$ cat config.mk
export PLATFORM = ihp-sg13g2
export DESIGN_NAME = lsb_message_extractor
export DESIGN_NICKNAME = d
export VERILOG_FILES = /design/src/rtl/lsb_steg_pkg.sv /design/src/rtl/lsb_message_extractor.sv
export SDC_FILE = /design/constraint.sdc
export NUM_CORES = 1
export LEC_CHECK = 0
export BUFFER_PORTS_ARGS = -buffer_cell sg13g2_buf_4
export CAP_MARGIN = 20
export CELL_PAD_IN_SITES_DETAIL_PLACEMENT = 1
export CELL_PAD_IN_SITES_GLOBAL_PLACEMENT = 2
export CORE_MARGIN = 35
export CORE_UTILIZATION = 29
export DETAILED_ROUTE_END_ITERATION = 6
export PLACE_DENSITY_LB_ADDON = 0.1
export SYNTH_ARGS = -nofsm -noshare
export SYNTH_HDL_FRONTEND = slang
export SYNTH_SLANG_ARGS = --single-unit
$ cat constraint.sdc
create_clock -name in_clk -period 1.34 [get_ports in_clk]
set_input_delay 0.067 -clock in_clk [delete_from_list [all_inputs] [get_ports in_clk]]
set_output_delay 0.067 -clock in_clk [all_outputs]
set_load 0.01 [all_outputs]
$ cat src/rtl/lsb_steg_pkg.sv
// Shared definitions for the LSB steganography embedder/extractor pair.
// Both ends agree on sample width, word size, bit order (MSB-first) and FSM encoding.
package lsb_steg_pkg;

    localparam int BPS_DEF   = 24;
    localparam int MSG_W_DEF = 8;

    typedef enum logic [1:0] {
        IDLE    = 2'd0,
        EXTRACT = 2'd1
    } lsb_state_e;

endpackage

$ cat src/rtl/lsb_message_extractor.sv
// Recovers the LSB of each accepted stego sample and packs the bits MSB-first
// into MSG_W-bit message words. Accepts at most one sample every two clocks.
module lsb_message_extractor
    import lsb_steg_pkg::*;
#(
    parameter int BPS   = BPS_DEF,
    parameter int MSG_W = MSG_W_DEF
) (
    input  logic             in_clk,
    input  logic             in_rst_n,
    input  logic             in_enable,
    input  logic             in_sync,
    input  logic [BPS-1:0]   in_frame,
    output logic             out_bit,
    output logic             out_bit_ready,
    output logic [MSG_W-1:0] out_message,
    output logic             out_ready,
    output logic             out_busy
);

    localparam int            CW   = (MSG_W > 1) ? $clog2(MSG_W) : 1;
    localparam logic [CW-1:0] LAST = CW'(MSG_W - 1);

    lsb_state_e       r_state,   w_state_nxt;
    logic             r_bit_in,  w_bit_in_nxt;
    logic [MSG_W-1:0] r_shift,   w_shift_nxt;
    logic [CW-1:0]    r_cnt,     w_cnt_nxt;
    logic             r_bit,     w_bit_nxt;
    logic             r_bit_rdy, w_bit_rdy_nxt;
    logic [MSG_W-1:0] r_msg,     w_msg_nxt;
    logic             r_rdy,     w_rdy_nxt;
    logic [MSG_W-1:0] w_shifted;
    logic             w_unused_upper;

    // Only the LSB carries message data; the audio payload is deliberately ignored.
    assign w_unused_upper = ^in_frame[BPS-1:1];
    assign w_shifted      = {r_shift[MSG_W-2:0], r_bit_in};

    always_ff @(posedge in_clk or negedge in_rst_n) begin
        if (!in_rst_n) begin
            r_state   <= IDLE;
            r_bit_in  <= 1'b0;
            r_shift   <= '0;
            r_cnt     <= '0;
            r_bit     <= 1'b0;
            r_bit_rdy <= 1'b0;
            r_msg     <= '0;
            r_rdy     <= 1'b0;
        end else begin
            r_state   <= w_state_nxt;
            r_bit_in  <= w_bit_in_nxt;
            r_shift   <= w_shift_nxt;
            r_cnt     <= w_cnt_nxt;
            r_bit     <= w_bit_nxt;
            r_bit_rdy <= w_bit_rdy_nxt;
            r_msg     <= w_msg_nxt;
            r_rdy     <= w_rdy_nxt;
        end
    end

    always_comb begin
        w_state_nxt   = r_state;
        w_bit_in_nxt  = r_bit_in;
        w_shift_nxt   = r_shift;
        w_cnt_nxt     = r_cnt;
        w_bit_nxt     = r_bit;
        w_bit_rdy_nxt = 1'b0;
        w_msg_nxt     = r_msg;
        w_rdy_nxt     = 1'b0;
        case (r_state)
            IDLE: begin
                // Sync wins over a simultaneous strobe so realignment is never lost.
                if (in_sync) begin
                    w_cnt_nxt   = '0;
                    w_shift_nxt = '0;
                end else if (in_enable) begin
                    w_bit_in_nxt = in_frame[0];
                    w_state_nxt  = EXTRACT;
                end
            end
            EXTRACT: begin
                w_shift_nxt   = w_shifted;
                w_bit_nxt     = r_bit_in;
                w_bit_rdy_nxt = 1'b1;
                if (r_cnt == LAST) begin
                    w_msg_nxt = w_shifted;
                    w_rdy_nxt = 1'b1;
                    w_cnt_nxt = '0;
                end else begin
                    w_cnt_nxt = r_cnt + 1'b1;
                end
                w_state_nxt = IDLE;
            end
            default: w_state_nxt = IDLE;
        endcase
    end

    assign out_bit       = r_bit;
    assign out_bit_ready = r_bit_rdy;
    assign out_message   = r_msg;
    assign out_ready     = r_rdy;
    assign out_busy      = (r_state != IDLE);

endmodule

==> run summary, run 1 <==
final core occ = 0.381
Die Height = 144 um
Fin Clk Skew = 5.36 ps
vias in the first global route = 621
post-layout min period = 942 ps
initial antenna violation count = 0
Synth Net Count = 95
Power Dens Cells = 687 mW/mm^2
clock-pin slew on the worst setup and hold paths = 40 ps
largest net degree at the start of global routing = 9
gr ovfl total = 0
fillers = 343
post-synthesis cell type count = 12
root buffer cell = buf_4
CTS tree = done
Detailed Routing Iterations Pass 1 = 2
Bufs on Longest Clock Path = 2
GPL Wtd Cong = 0.485
cts repair resizes = 0
most common cell after layout, fill and taps aside = dfrbpq_1
CP required = 1410 ps
outcome = complete, no violations
setup TNS = 0 ps
sequential-to-total area share from yosys stat = 0.700
DIE AREA = 0.0209 mm^2
core box area = 0.00506 mm^2
worst setup path category = flip-flop to flip-flop
H-tree depth = 2
Area growth syn-to-layout = 19.8%
WL/cell = 30.3 um
Num CTS Buffers = 5
share of layout cells above drive strength 1 = 0.261
first-pass GRT wire length = 4380 um
arrival time at the worst endpoint = 1020 ps
final WL = 2790 um
crit-path max cell delay = 270 ps
Horiz. Die Dim = 144 um
Ys Warns = 1
violation count after the first detailed-routing iteration = 20
CP Cell Sequence = nand4_1, buf_2, mux2_1
worst slack at placement = 386 ps
vias = 527
Hold Fails Final Rpt = 0
leakage = 198 nW
Worst-Margin Slew = 222 ps
hold slack = 46.3 ps
final setup fails = 0
Post-CTS Setup Inserts = 0
Hold WC Path Type = primary input to flip-flop
TAP cells = 0
DRC = 0
unrepaired setup endpoints after global routing = false
Worst Setup End Kind = flip-flop
Fmax = 1060 MHz
Post-Synthesis Cells = 67
# nets final = 121
Critical-path top delay cell = dfrbpq_1
fin crit share = 0.703
Post-Syn Area = 0.00161 mm^2
IO buf count = 16
GR Util All Layers = 0.0197
clk sink count = 23
Via density = 5.73
I/O pins = 40
most frequent cells in the layout = 23 x dfrbpq_1, 21 x buf_4, 10 x mux2_1
Worst slew margin = 0.912
max-fanout violation count = 0
startpoint types = flip-flop
worst setup margin = 398 ps
CTS Hold Bufs = 0
Initial Util = 0.318
Skew-Pair Late Insertion Delay = 190 ps
max-cap violations = 0
Pwr Total = 1.32 mW
fin. max-slew vios = 0
row count = 18
Worst VDD drop = 6.70 mV
Worst Path Max Fanout = 8
Syn Area/Cell = 24.0 um^2
n_diodes = 0
#FFs+latches synth = 23
Post-DRT Antenna Nets = 0
routing by layer:
metal | routed length [um] | GRT usage | up-vias
Metal2 | 1390 | 0.0427 | 229
Metal5 | 0 | 0 | -
Metal1 | - | - | 298
Metal3 | 1400 | 0.0367 | 0
Metal4 | 0 | 0 | 0
through the flow:
stage	area (um^2)	instances
6_report	1930	92
5_1_grt	1930	92
4_1_cts	1930	92
3_5_place_dp	1850	86
3_3_place_gp	1850	86
2_1_floorplan	1610	67
worst max-delay path: cells and delay by family (launching register included):
kind          cells  cell delay, ps
flops             1             270
simple gates      1             210
buf+inv           1             190
mux               1             150
path summary, 6_finish.rpt:
kind | start | to | slack [ps] | depth (start not counted)
max in group asynchronous | in_rst_n | out_message[3]$_DFFE_PN0P_ | 970 | 2
min in group asynchronous | in_rst_n | r_shift[1]$_DFFE_PN0P_ | 80 | 1
worst max-delay path | r_state[0]$_DFFE_PN0P_ | out_message[3]$_DFFE_PN0P_ | 400 | 3
worst min register to register | r_state[0]$_DFFE_PN0P_ | out_bit_ready$_DFF_PN0_ | 300 | 0
worst min-delay path | in_enable | r_state[0]$_DFFE_PN0P_ | 50 | 2
worst max register to register | r_state[0]$_DFFE_PN0P_ | out_message[3]$_DFFE_PN0P_ | 400 | 3
final cells by class:
cell class	count	area, um^2	share of cell area
multi-input combinational	34	410	0.213
clock inverter	1	5.44	0.00282
inverter	8	43.5	0.0226
clock buffer	5	72.6	0.0376
timing repair buffer	21	270	0.140
sequential	23	1130	0.584
sequential cells by signal, summed over array words and instances, names as in the netlist:
name           cells
out_message        8
r_shift            7
r_cnt              3
out_bit            1
out_bit_ready      1
out_ready          1
r_bit_in           1
r_state            1
where the power goes:
group | switching [mW] | internal, mW
Clock | 0.140 | 0.140
Combinational | 0.0300 | 0.0341
Sequential | 0.0159 | 0.964
cells in the mapped netlist:
library cell / instances / share of area
nand4_1: 1 / 0.0068
o21ai_1: 5 / 0.028
mux2_1: 10 / 0.11
inv_1: 8 / 0.027
nand2_1: 8 / 0.036
buf_4: 2 / 0.018
dfrbpq_1: 23 / 0.70
nor2_2: 1 / 0.0068
nand3_1: 1 / 0.0056
xor2_1: 2 / 0.018
and2_2: 1 / 0.0068
a22oi_1: 5 / 0.034
logic make-up (layout without fill, tap and decap cells):
kind of cell | Yosys count | in the layout | synth area share
flip-flops | 23 | 23 | 0.700
AO/OA/AOI/OAI | 10 | 10 | 0.0619
AND/OR/NAND/NOR | 12 | 12 | 0.0620
multiplexers | 10 | 10 | 0.113
XOR/XNOR | 2 | 2 | 0.0180
buffers and inverters | 10 | 35 | 0.0451
Power figures use the tool's default switching activity.
==> run 2, diff against run 1 <==
==> constraint.sdc (replaced) <==
create_clock -name in_clk -period 0.95 [get_ports in_clk]
set_input_delay 0.0475 -clock in_clk [delete_from_list [all_inputs] [get_ports in_clk]]
set_output_delay 0.0475 -clock in_clk [all_outputs]
set_load 0.01 [all_outputs]
==> run summary, run 2 (synthesis results as in run 1) <==
fin. max-slew vios = 0
final core occ = 0.385
Hold Fails Final Rpt = 0
Net Sw Frac = 0.145
Post-DRT Antenna Nets = 0
leakage = 199 nW
Num CTS Buffers = 5
CP required = 1020 ps
row count = 18
Initial Util = 0.318
Worst Setup End Kind = flip-flop
clock-pin slew on the worst setup and hold paths = 40 ps
first-pass GRT wire length = 4290 um
H-tree depth = 2
n_diodes = 0
CTS tree = done
Bufs on Longest Clock Path = 2
fillers = 334
Horiz. Die Dim = 144 um
gr ovfl total = 0
unrepaired setup endpoints after global routing = false
TAP cells = 0
Skew-Pair Late Insertion Delay = 190 ps
Worst Path Max Fanout = 7
IO buf count = 16
area of the multi-input gates = 410 um^2
most common cell after layout, fill and taps aside = dfrbpq_1
post-layout min period = 876 ps
DIE AREA = 0.0209 mm^2
Worst slew margin = 0.906
most frequent cells in the layout = 23 x dfrbpq_1, 21 x buf_4, 10 x mux2_1
Pint = 1.61 mW
core box area = 0.00506 mm^2
final setup fails = 0
WL/cell = 29.3 um
Fmax = 1140 MHz
GPL Wtd Cong = 0.483
clk sink count = 23
root buffer cell = buf_4
worst setup path category = flip-flop to flip-flop
Comb pwr share = 0.050
cts repair resizes = 0
I/O pins = 40
violation count after the first detailed-routing iteration = 6
arrival time at the worst endpoint = 950 ps
Post-DP HPWL = 2180 um
setup TNS = 0 ps
initial antenna violation count = 0
Power Dens Cells = 963 mW/mm^2
DRC = 0
Post-CTS Setup Inserts = 0
fin crit share = 0.922
Worst-Margin Slew = 235 ps
max-cap violations = 0
Via density = 5.63
# nets final = 124
largest net degree at the start of global routing = 9
GR Util All Layers = 0.0196
Hold WC Path Type = primary input to flip-flop
Worst VDD drop = 5.20 mV
Detailed Routing Iterations Pass 1 = 3
CTS Hold Bufs = 0
startpoint types = flip-flop
Seq. cell area = 0.00113 mm^2
sequential power share = 0.736
non-filler cells, final = 95
Largest register FFs = 8
Net Switching = 0.273 mW
dpl cells = 89
share of layout cells above drive strength 1 = 0.253
max-fanout violation count = 0
vias in the first global route = 641
Area growth syn-to-layout = 21.2%
Fin Clk Skew = 3.99 ps
outcome = complete, no violations
vias = 535
final WL = 2780 um
Die Height = 144 um
Clock power frac = 0.214
## run 2: cell count changes in the layout (fill, tap and decap cells not counted)
cell and change:
buf_1 +3
## run 2: power groups by stage
stage / clock network (mW) / registers (mW) / logic (mW)
5_1_grt: 0.444 / 1.38 / 0.107
3_5_place_dp: 0 / 1.40 / 0.0979
2_1_floorplan: 0 / 1.40 / 0.0356
3_3_place_gp: 0 / 1.40 / 0.0961
6_report: 0.402 / 1.38 / 0.0940
4_1_cts: 0.413 / 1.38 / 0.0991
## run 2: layer usage
layer	vias up	track usage	routed length [um]
Metal1	301	-	-
Metal2	234	0.0425	1400
Metal3	0	0.0365	1380
Metal4	0	0	0
Metal5	-	0	0
## run 2: stage by stage
stage               setup WS, ps  hold slack [ps]  instance area (um^2)  power, mW
floorplan                    224              129                  1610       1.43
global placement            86.3              223                  1870       1.49
detailed placement          77.0              226                  1870       1.50
CTS                         59.1             19.0                  1950       1.90
global route                8.88             16.0                  1950       1.94
finish                      74.4             24.6                  1950       1.88
## run 2: worst max-delay path, cell delays in order (launching register included)
cell	delay, ps
dfrbpq_1	230
nand4_1	200
buf_2	180
mux2_1	150
## run 2: area by class of cell
class,count,area share
Clock inverter,1,0.00279
Inverter,8,0.0223
Timing Repair Buffer,24,0.150
Clock buffer,5,0.0372
Multi-Input combinational cell,34,0.210
Sequential cell,23,0.578
## run 2: path summary, 6_finish.rpt
path | start | end | slack, ps | cells past startpoint
min in group asynchronous | in_rst_n | r_bit_in$_DFFE_PN0P_ | 60 | 1
max reg2reg | r_cnt[0]$_DFFE_PN0P_ | out_message[1]$_DFFE_PN0P_ | 70 | 3
min | in_enable | r_state[0]$_DFFE_PN0P_ | 20 | 2
min reg2reg | r_shift[1]$_DFFE_PN0P_ | r_shift[2]$_DFFE_PN0P_ | 310 | 2
max | r_cnt[0]$_DFFE_PN0P_ | out_message[1]$_DFFE_PN0P_ | 70 | 3
max in group asynchronous | in_rst_n | r_shift[5]$_DFFE_PN0P_ | 590 | 2
==> run 3, diff against run 2 <==
--- a/config.mk
+++ b/config.mk
@@ -5,7 +5,7 @@
 export SDC_FILE = /design/constraint.sdc
 export NUM_CORES = 1
 export LEC_CHECK = 0
-export BUFFER_PORTS_ARGS = -buffer_cell sg13g2_buf_4
+export BUFFER_PORTS_ARGS = -buffer_cell sg13g2_buf_2
 export CAP_MARGIN = 20
 export CELL_PAD_IN_SITES_DETAIL_PLACEMENT = 1
 export CELL_PAD_IN_SITES_GLOBAL_PLACEMENT = 2
==> constraint.sdc (replaced) <==
create_clock -name in_clk -period 0.95 [get_ports in_clk]
set_input_delay 0.19 -clock in_clk [delete_from_list [all_inputs] [get_ports in_clk]]
set_output_delay 0.19 -clock in_clk [all_outputs]
set_load 0.01 [all_outputs]
==> run summary, run 3 (synthesis results as in run 1) <==
most common cell after layout, fill and taps aside = dfrbpq_1
fin. max-slew vios = 0
vias in the first global route = 626
Power Dens Cells = 1000 mW/mm^2
Worst VDD drop = 3.68 mV
CP required = 1020 ps
Seq. cell area = 0.00113 mm^2
initial antenna violation count = 0
WL/cell = 30.3 um
sequential power share = 0.741
post-layout min period = 870 ps
Worst slew margin = 0.912
Largest register FFs = 8
Horiz. Die Dim = 144 um
Fin Clk Skew = 2.60 ps
vias = 540
worst setup path category = flip-flop to flip-flop
DRC = 0
DIE AREA = 0.0209 mm^2
startpoint types = flip-flop
largest net degree at the start of global routing = 9
Die Height = 144 um
Post-DRT Antenna Nets = 0
H-tree depth = 2
# nets final = 124
IO buf count = 16
Worst Path Max Fanout = 6
leakage = 200 nW
row count = 18
arrival time at the worst endpoint = 940 ps
Pwr Total = 1.86 mW
Num CTS Buffers = 5
Hold WC Path Type = primary input to flip-flop
Worst-Margin Slew = 220 ps
gr ovfl total = 0
Via density = 5.68
Clock power frac = 0.214
CTS tree = done
Comb pwr share = 0.045
Metal3 GRT Util = 0.0360
final WL = 2880 um
Pint = 1.60 mW
Worst Setup End Kind = flip-flop
max-fanout violation count = 0
GR Util Metal2 = 0.0421
final core occ = 0.368
Detailed Routing Iterations Pass 1 = 2
Net Sw Frac = 0.144
core box area = 0.00506 mm^2
max-cap violations = 0
Skew-Pair Late Insertion Delay = 190 ps
clock-pin slew on the worst setup and hold paths = 40 ps
Post-DP HPWL = 2160 um
fin crit share = 0.916
violation count after the first detailed-routing iteration = 36
Fmax = 1150 MHz
root buffer cell = buf_4
Bufs on Longest Clock Path = 2
n_diodes = 0
final setup fails = 0
unrepaired setup endpoints after global routing = false
Net Switching = 0.267 mW
share of layout cells above drive strength 1 = 0.253
fillers = 352
I/O pins = 40
CTS Hold Bufs = 0
GR Util All Layers = 0.0194
first-pass GRT wire length = 4340 um
Area growth syn-to-layout = 15.8%
clk sink count = 23
GPL Wtd Cong = 0.483
Post-CTS Setup Inserts = 0
outcome = complete, no violations
busiest metal layer after global routing = Metal2
setup TNS = 0 ps
most frequent cells in the layout = 23 x dfrbpq_1, 17 x buf_2, 10 x mux2_1
Initial Util = 0.318
area of the multi-input gates = 410 um^2
Hold Fails Final Rpt = 0
cts repair resizes = 0
TAP cells = 0
Metal4 Usage GRT = 0
[run 3: layout make-up]
cell class	instances	share of cell area
Sequential cell	23	0.605
Multi-Input combinational cell	34	0.220
Timing Repair Buffer	24	0.110
Clock buffer	5	0.0389
Inverter	8	0.0234
Clock inverter	1	0.00292
[run 3: worst paths after layout]
check	from	to	slack [ps]	cells after the start
hold / removal	in_enable	r_state[0]$_DFFE_PN0P_	170	2
setup / recovery	r_cnt[0]$_DFFE_PN0P_	out_message[6]$_DFFE_PN0P_	80	3
setup reg to reg	r_cnt[0]$_DFFE_PN0P_	out_message[6]$_DFFE_PN0P_	80	3
min in group asynchronous	in_rst_n	out_bit$_DFFE_PN0P_	190	1
max in group asynchronous	in_rst_n	r_shift[0]$_DFFE_PN0P_	480	2
hold reg to reg	r_shift[2]$_DFFE_PN0P_	r_shift[3]$_DFFE_PN0P_	310	2
[run 3: power by group through the flow]
stage               clock, mW  sequential (mW)  combinational (mW)
finish                  0.399             1.38              0.0830
global route            0.453             1.38              0.0937
CTS                     0.421             1.38              0.0870
detailed placement          0             1.40              0.0867
global placement            0             1.40              0.0855
floorplan                   0             1.40              0.0356
[run 3: metal layers]
layer,wire [um],vias to the layer above
Metal5,0,-
Metal3,1340,0
Metal2,1540,238
Metal4,0,0
Metal1,-,302
[run 3: through the flow]
stage	hold WS (ps)	cell area, um^2	instances	worst slack, ps
2_1_floorplan	258	1610	67	224
3_3_place_gp	294	1790	89	62.8
3_5_place_dp	306	1790	89	81.7
4_1_cts	161	1860	95	46.4
5_1_grt	158	1860	95	5.68
6_report	169	1860	95	80.1
[run 3: critical path: stages, from the launching register on]
cell,delay (ps)
dfrbpq_1,240
nand4_1,160
buf_1,190
mux2_1,170
